<file path="config.mk">
export PLATFORM = ihp-sg13g2
export DESIGN_NAME = line_receiver
export DESIGN_NICKNAME = d
export VERILOG_FILES = /design/src/rtl/line_receiver.sv
export SDC_FILE = /design/constraint.sdc
export NUM_CORES = 1
export LEC_CHECK = 0
export BUFFER_PORTS_ARGS = -buffer_cell sg13g2_buf_2
export CAP_MARGIN = 0
export CORE_ASPECT_RATIO = 0.7
export CORE_MARGIN = 20
export CORE_UTILIZATION = 55
export CTS_CLUSTER_DIAMETER = 80
export CTS_CLUSTER_SIZE = 5
export DETAILED_ROUTE_END_ITERATION = 6
export PLACE_DENSITY = 0.79
export SETUP_SLACK_MARGIN = 0.1
export SLEW_MARGIN = 5
export SYNTH_ARGS = -nofsm -noshare
export SYNTH_HDL_FRONTEND = slang
export SYNTH_SLANG_ARGS = --single-unit
</file>
<file path="constraint.sdc">
create_clock -name clk -period 1.5 [get_ports clk]
set_input_delay 0 -clock clk [delete_from_list [all_inputs] [get_ports clk]]
set_output_delay 0 -clock clk [all_outputs]
set_load 0.005 [all_outputs]
</file>
<file path="src/rtl/line_receiver.sv">
// line_receiver: collects a valid/ready byte stream into a line buffer,
// presents each terminated line for random-access reading until it is
// acknowledged, counts completed lines and flags lines that were too long.
module line_receiver #(
  parameter int         MAX_LEN    = 16,
  parameter logic [7:0] TERMINATOR = 8'h0A,
  localparam int        LEN_W      = $clog2(MAX_LEN + 1)
) (
  input  logic             clk,
  input  logic             rst_n,
  input  logic             in_valid,
  input  logic [7:0]       in_data,
  output logic             in_ready,
  output logic             line_valid,
  output logic [LEN_W-1:0] line_len,
  input  logic [LEN_W-1:0] rd_index,
  output logic [7:0]       rd_data,
  input  logic             line_ack,
  output logic [31:0]      line_count,
  output logic             overflow
);

  typedef enum logic [1:0] {
    S_COLLECT = 2'd0,
    S_DISCARD = 2'd1,
    S_HOLD    = 2'd2
  } state_e;

  state_e           state_q, state_d;
  logic [LEN_W-1:0] wr_ptr_q, wr_ptr_d;
  logic [LEN_W-1:0] line_len_q, line_len_d;
  logic [31:0]      line_count_q, line_count_d;
  logic             overflow_q, overflow_d;
  logic             buf_we;
  logic [7:0]       line_buf_q [MAX_LEN];
  logic             is_term;

  assign is_term    = (in_data == TERMINATOR);

  // Handshake and line presentation depend on state alone, so in_ready
  // never combinationally follows in_valid.
  assign in_ready   = (state_q != S_HOLD);
  assign line_valid = (state_q == S_HOLD);
  assign line_len   = line_len_q;
  assign line_count = line_count_q;
  assign overflow   = overflow_q;

  // Next-state logic: collect, drop an overlong line, or hold for the reader.
  always_comb begin
    state_d      = state_q;
    wr_ptr_d     = wr_ptr_q;
    line_len_d   = line_len_q;
    line_count_d = line_count_q;
    overflow_d   = overflow_q;
    buf_we       = 1'b0;
    unique case (state_q)
      S_COLLECT: begin
        if (in_valid) begin
          if (is_term) begin
            line_len_d   = wr_ptr_q;
            line_count_d = line_count_q + 32'd1;
            state_d      = S_HOLD;
          end else if (wr_ptr_q == LEN_W'(MAX_LEN)) begin
            // Buffer already full: this character makes the line overlong.
            overflow_d = 1'b1;
            state_d    = S_DISCARD;
          end else begin
            buf_we   = 1'b1;
            wr_ptr_d = wr_ptr_q + LEN_W'(1);
          end
        end
      end
      S_DISCARD: begin
        // Swallow the rest of the overlong line; no line is presented.
        if (in_valid && is_term) begin
          wr_ptr_d = '0;
          state_d  = S_COLLECT;
        end
      end
      S_HOLD: begin
        if (line_ack) begin
          wr_ptr_d = '0;
          state_d  = S_COLLECT;
        end
      end
      default: state_d = S_COLLECT;
    endcase
  end

  // Control registers with synchronous active-low reset.
  always_ff @(posedge clk) begin
    if (!rst_n) begin
      state_q      <= S_COLLECT;
      wr_ptr_q     <= '0;
      line_len_q   <= '0;
      line_count_q <= '0;
      overflow_q   <= 1'b0;
    end else begin
      state_q      <= state_d;
      wr_ptr_q     <= wr_ptr_d;
      line_len_q   <= line_len_d;
      line_count_q <= line_count_d;
      overflow_q   <= overflow_d;
    end
  end

  // Line buffer storage; contents survive reset since line_len gates reads.
  always_ff @(posedge clk) begin
    for (int i = 0; i < MAX_LEN; i++) begin
      if (rst_n && buf_we && (wr_ptr_q == LEN_W'(i))) begin
        line_buf_q[i] <= in_data;
      end
    end
  end

  // Read mux: only indices inside the held line return data, else zero.
  always_comb begin
    rd_data = 8'h00;
    for (int i = 0; i < MAX_LEN; i++) begin
      if ((rd_index == LEN_W'(i)) && (LEN_W'(i) < line_len_q)) begin
        rd_data = line_buf_q[i];
      end
    end
  end

endmodule

</file>
==> Word level (Yosys, flattened, before mapping) <==
Memories as Yosys holds them, arrays and structs flattened.
Cells that the tools add are included.
{ "op_classes": {"n_reduce_logical": 57, "mux": 109, "bitwise": 1, "order_cmp": 16, "n_eq_ne": 41, "n_addsub": 2} }
{ "op_table": {"columns": ["operator", "n"], "rows": [
  ["8-bit 2-to-1 mux", 31],
  ["8-bit OR reduction", 15],
  ["5-bit by 4-bit == test with 1-bit output, second input constant", 16],
  ["4-bit 2-to-1 mux", 15],
  ["1-bit 2-to-1 mux", 51],
  ["5-bit by 3-bit == test with 1-bit output, second input constant", 8],
  ["4-bit by 5-bit < comparator with 1-bit output, first input constant", 8],
  ["1-bit logical AND", 34],
  ["32-bit by 1-bit adder with 32-bit output, second input constant", 1],
  ["5-bit 2-to-1 mux", 5],
  ["5-bit by 2-bit == test with 1-bit output, second input constant", 4],
  ["3-bit by 5-bit < comparator with 1-bit output, first input constant", 4],
  ["5-bit case mux with 3 select lines", 1],
  ["5-bit by 1-bit == test with 1-bit output, second input constant", 2],
  ["5-bit logical NOT", 2],
  ["1-bit by 5-bit < comparator with 1-bit output, first input constant", 2],
  ["2-bit by 5-bit < comparator with 1-bit output, first input constant", 2],
  ["2-bit 2-to-1 mux", 5],
  ["2-bit inequality test, second input constant", 5],
  ["8-bit by 4-bit == test with 1-bit output, second input constant", 1],
  ["4-bit AND reduction", 2],
  ["2-bit case mux with 3 select lines", 1],
  ["6-bit AND reduction", 1],
  ["5-bit by 1-bit adder with 5-bit output, second input constant", 1],
  ["other kinds (9)", 9]
]} }
{ "word_totals": {"ff_bits": 45, "n_memories": 1, "output_inout_bits": 48, "mem_bits_rw": 128} }
{ "mem_list": {"columns": ["name", "depth", "width", "rd", "rd_ports_with_merged_regs", "write_ports", "line_no", "source"], "rows": [
  ["line_buf_q", 16, 8, 16, 0, 1, "35", "logic [7:0] line_buf_q [MAX_LEN];"]
]} }

==> Longest topological paths before layout <==
{ "depth": {"word_depth": 25, "depth_mapped": 9} }

==> Worst setup path before layout <==
No wires, ideal clock.
{ "synth_timing": {"kind": "flip-flop to flip-flop", "start": "reg line_count_q[17] (netlist: line_count[17])", "end": "reg line_count_q[29] (netlist: line_count[29])", "t_arrival_ps": 1133, "required_time_ps": 1376, "slack_ps": 243, "setup_time_ps": 124, "path_stages_with_launch": 9, "path_buffers": 3, "period_less_slack_ps": 1257, "path_cell_list": "dfrbpq_1 buf_2 and4_1 buf_1 nand4_1 or4_1 buf_4 or3_1 a21oi_2"} }
{ "synth_between": {"elab_chain_cells": 1} }
{ "synth_rtl": {"columns": ["element", "line_no", "source"], "rows": [
  ["from (decl)", "32", "logic [31:0] line_count_q, line_count_d;"],
  ["from (signal assigned)", "102", "line_count_q <= line_count_d;"],
  ["32-bit by 1-bit adder with 32-bit output", "61", "line_count_d = line_count_q + 32'd1;"]
]} }
No other way between the ends.
A chain may end at the register's enable or synchronous reset.

==> Final worst setup path <==
{ "layout_timing": {"start": "reg line_len_q[1] (netlist: line_len[1])", "end": "out rd_data[3]"} }
{ "layout_between": {"elab_chain_cells": 18, "word_cells_on_any_way": 48} }
{ "layout_rtl": {"columns": ["element", "line_no", "source"], "rows": [
  ["from (decl)", "31", "logic [LEN_W-1:0] line_len_q, line_len_d;"],
  ["from (signal assigned)", "101", "line_len_q <= line_len_d;"],
  ["1-bit by 5-bit < comparator with 1-bit output", "120", "if ((rd_index == LEN_W'(i)) && (LEN_W'(i) < line_len_q)) begin"],
  ["1-bit logical AND", "120", null],
  ["8-bit 2-to-1 mux (15 in a row)", "120", null],
  ["8-bit 2-to-1 mux *", "120", null],
  ["to (decl)", "17", "output logic [7:0] rd_data,"]
]} }
Mark *: on every way between the ends. The rest lies on a longest branch, timed or not.

==> metrics.cfg <==
[floorplanning]
die_h_um=184
nWellTaps=0
dieArea_um2=45200
start_util_pct=56.7
core_area_um2=28700
io_pins=65
die_w_um=246
rows=37

[global_route]
antenna_found_initial=0
grt_usage_pct=11.0
gr-total-overflow=0
grt_pass1_wl_um=56200
grt_max_degree=17
grt_pass1_vias=7750

[logic_synthesis]
syn_area_per_cell_um2=19.3
yosysUniqueCellTypes=35
yosysSeqAreaShare_pct=52.0
synth_seq_cells=173
syn_inst=845
syn_area_um2=16300
ys.warnings.count=1

[cts]
insertion_delay_ps=380
tritoncts=done
numCtsBuffers=49
clock-sinks=173
clock_path_buffers=3
cts_root_buffer=buf_8
cts.clk_slew.worst_paths_ps=30
cts_max_level=5

[timing]
finalCritPeriodShare_pct=121
period_minus_slack_ps=1820
finalHoldViolations=0
maxSlewViolCount=0
setup_viol=8
drv_fanout=1
slew_headroom_pct=84.7
fin_ws_ps=-322
clock_skew_ps=10.1
rsz0062_at_grt=yes
tightest_slew_ps=383
timing.fmax_ghz=0.549

[setup_path]
worstReg2RegStart=wr_ptr_q[4]$_SDFFE_PN0P_
start_kind=flop
cp_data_required_time_ps=1500
r2r_setup_slack_ps=180
critPathKind=flop to primary output
reg2reg_to=line_buf_q[0][62]$_DFFE_PP_
cp_data_arrival_time_ps=1820
worstPathMaxFanout=4
rr_worst_depth=6
end_kind=primary output

[cells_and_area]
diodes=0
syn2layout_area_growth_pct=25.4
fin_nets=1215
layout-drive-gt1-share_pct=17.6
final_util_pct=71.1

[power]
p_sw_mw=1.89
p_seq_share_pct=56.5
switching_share_pct=15.9
combPwrFrac_pct=3.6
p_int_mw=9.98
ir_drop_mv=7.76
finalPower_mw=11.9
power.leakage_nw=665
clock_power_share_pct=39.8
powerDensity_nw_per_um2=581

[hold_path]
min_path_type=input port to flop
hold_depth=6
hold_start=in_valid
whs_endpoint=overflow$_SDFFE_PN0P_

[route]
ant_nets=0
viasPerCell=6.27
dr.first_iter.drc_count=588
wl_per_cell_um=31.2
drt_wl_total_um=37700
firstDrtPassIters=4
num_vias=7586
drc=0

[outcome]
violations=fanout limit, setup timing
outcome=complete, but fails checks

[placed_design]
port_buffers=64
hpwlAfterDp_um=26900
place_congestion=0.516

[job]
max_cap_viol_count=0

==> synth_stat cells, drive strengths merged <==
library cell	n	area share, %
inv	22	0.73
a221oi	7	0.62
nand3	33	1.8
a22oi	16	1.1
and2	10	0.56
tiehi	1	0.045
o21ai	21	1.2
nand2	56	2.5
a21oi	25	1.4
nand4	87	5.8
nand3b	6	0.47
nor2	44	2.0
or3	6	0.47
xor2	5	0.45
nor4	17	1.5
nand2b	10	0.56
nor2b	5	0.28
xnor2	15	1.3
or2	3	0.17
buf	95	6.0
dfrbpq	173	52
and4	23	2.0
mux2	128	14
nor3	16	1.0
and3	14	1.1
a21o	2	0.16
or4	5	0.45
==> routing by layer <==
metal / GRT usage, % / vias up / wire [µm]
Metal4: 0.256 / 18 / 1560
Metal3: 19.8 / 328 / 18600
Metal1: - / 3729 / -
Metal2: 24.0 / 3511 / 17400
Metal5: 0.0988 / - / 234
==> metrics by stage <==
step	setup TNS (ps)	hold WS, ps	instances	setup WS, ps	instance area [µm²]
floorplan	0	161	1017	243	17500
finish	-1660	35.8	1209	-322	20400
detailed placement	0	221	1096	14.1	18000
global placement	0	213	1096	31.6	18000
CTS	-1020	11.7	1193	-156	20100
global route	-2210	40.1	1209	-377	20400
==> power groups by stage <==
stage                     clock network [mW]  logic, mW  registers [mW]
after CTS                               4.74      0.408            6.71
after detailed placement                   0      0.384            6.76
after global placement                     0      0.376            6.75
final                                   4.73      0.431            6.71
after floorplan                            0      0.308            6.70
after global routing                    4.96      0.467            6.73
==> flip-flops by register name, indices dropped and copies added, names as in the netlist <==
name,count
state_q,2
overflow,1
line_buf_q,128
line_count,32
line_len,5
wr_ptr_q,5
==> worst max-delay path by stage <==
stage / start / endpoint / slack [ps] / cells after the start
3_3_place_gp: line_len[4]$_SDFFE_PN0P_ / rd_data[7] / 30 / 7
3_5_place_dp: line_len[4]$_SDFFE_PN0P_ / rd_data[7] / 10 / 7
5_1_grt: line_len[1]$_SDFFE_PN0P_ / rd_data[3] / -380 / 7
6_report: line_len[1]$_SDFFE_PN0P_ / rd_data[3] / -320 / 7
4_1_cts: line_len[3]$_SDFFE_PN0P_ / rd_data[3] / -160 / 7
2_1_floorplan: line_count[17]$_SDFFE_PN0P_ / line_count[29]$_SDFFE_PN0P_ / 240 / 8
==> kinds of logic after synthesis <==
kind of cell / after synthesis / synth area share, %
DFF: 173 / 52.0
and+or+nand+nor: 335 / 20.8
xor gates and xnor gates: 20 / 1.78
other: 1 / 0.0445
AOI/OAI and AO/OA: 71 / 4.44
buffers and inverters: 117 / 6.70
muxes: 128 / 14.3
==> worst max-delay path, stage by stage, from the launching register on <==
cell and delay [ps]:
dfrbpq_2 220, buf_1 100, nor4_2 200, nor4_2 110, buf_2 110, a221oi_1 320
nand4_1 250, buf_2 140
==> what timing repair did <==
item,in CTS,in global routing
hold buffers,12,0
endpoints found under the setup margin,26,59
endpoints found under the hold margin,30,0
gates resized for setup,41,37
pin swaps,28,38
setup buffers,23,16
==> cell usage in the layout, fill, tap and decap left out, drive strengths merged, types with 12 or more instances in the layout <==
master         n
nand4         87
dfrbpq       173
a21oi         25
buf          262
dlygate4sd3   12
inv           35
o21ai         21
a22oi         16
xnor2         15
nand3         33
and3          14
nand2         56
nor3          16
and4          23
tiehi        173
nor4          17
mux2         128
nor2          44
==> layout make-up <==
cell class | count | area [µm²]
fill | 1244 | 8300
tie | 173 | 1260
clock buffer | 49 | 1500
timing repair buffer | 225 | 2140
clock inverter | 13 | 70.8
inverter | 22 | 122
sequential | 173 | 8490
multi-input combinational | 554 | 6850
Power figures use the tool's default switching activity.
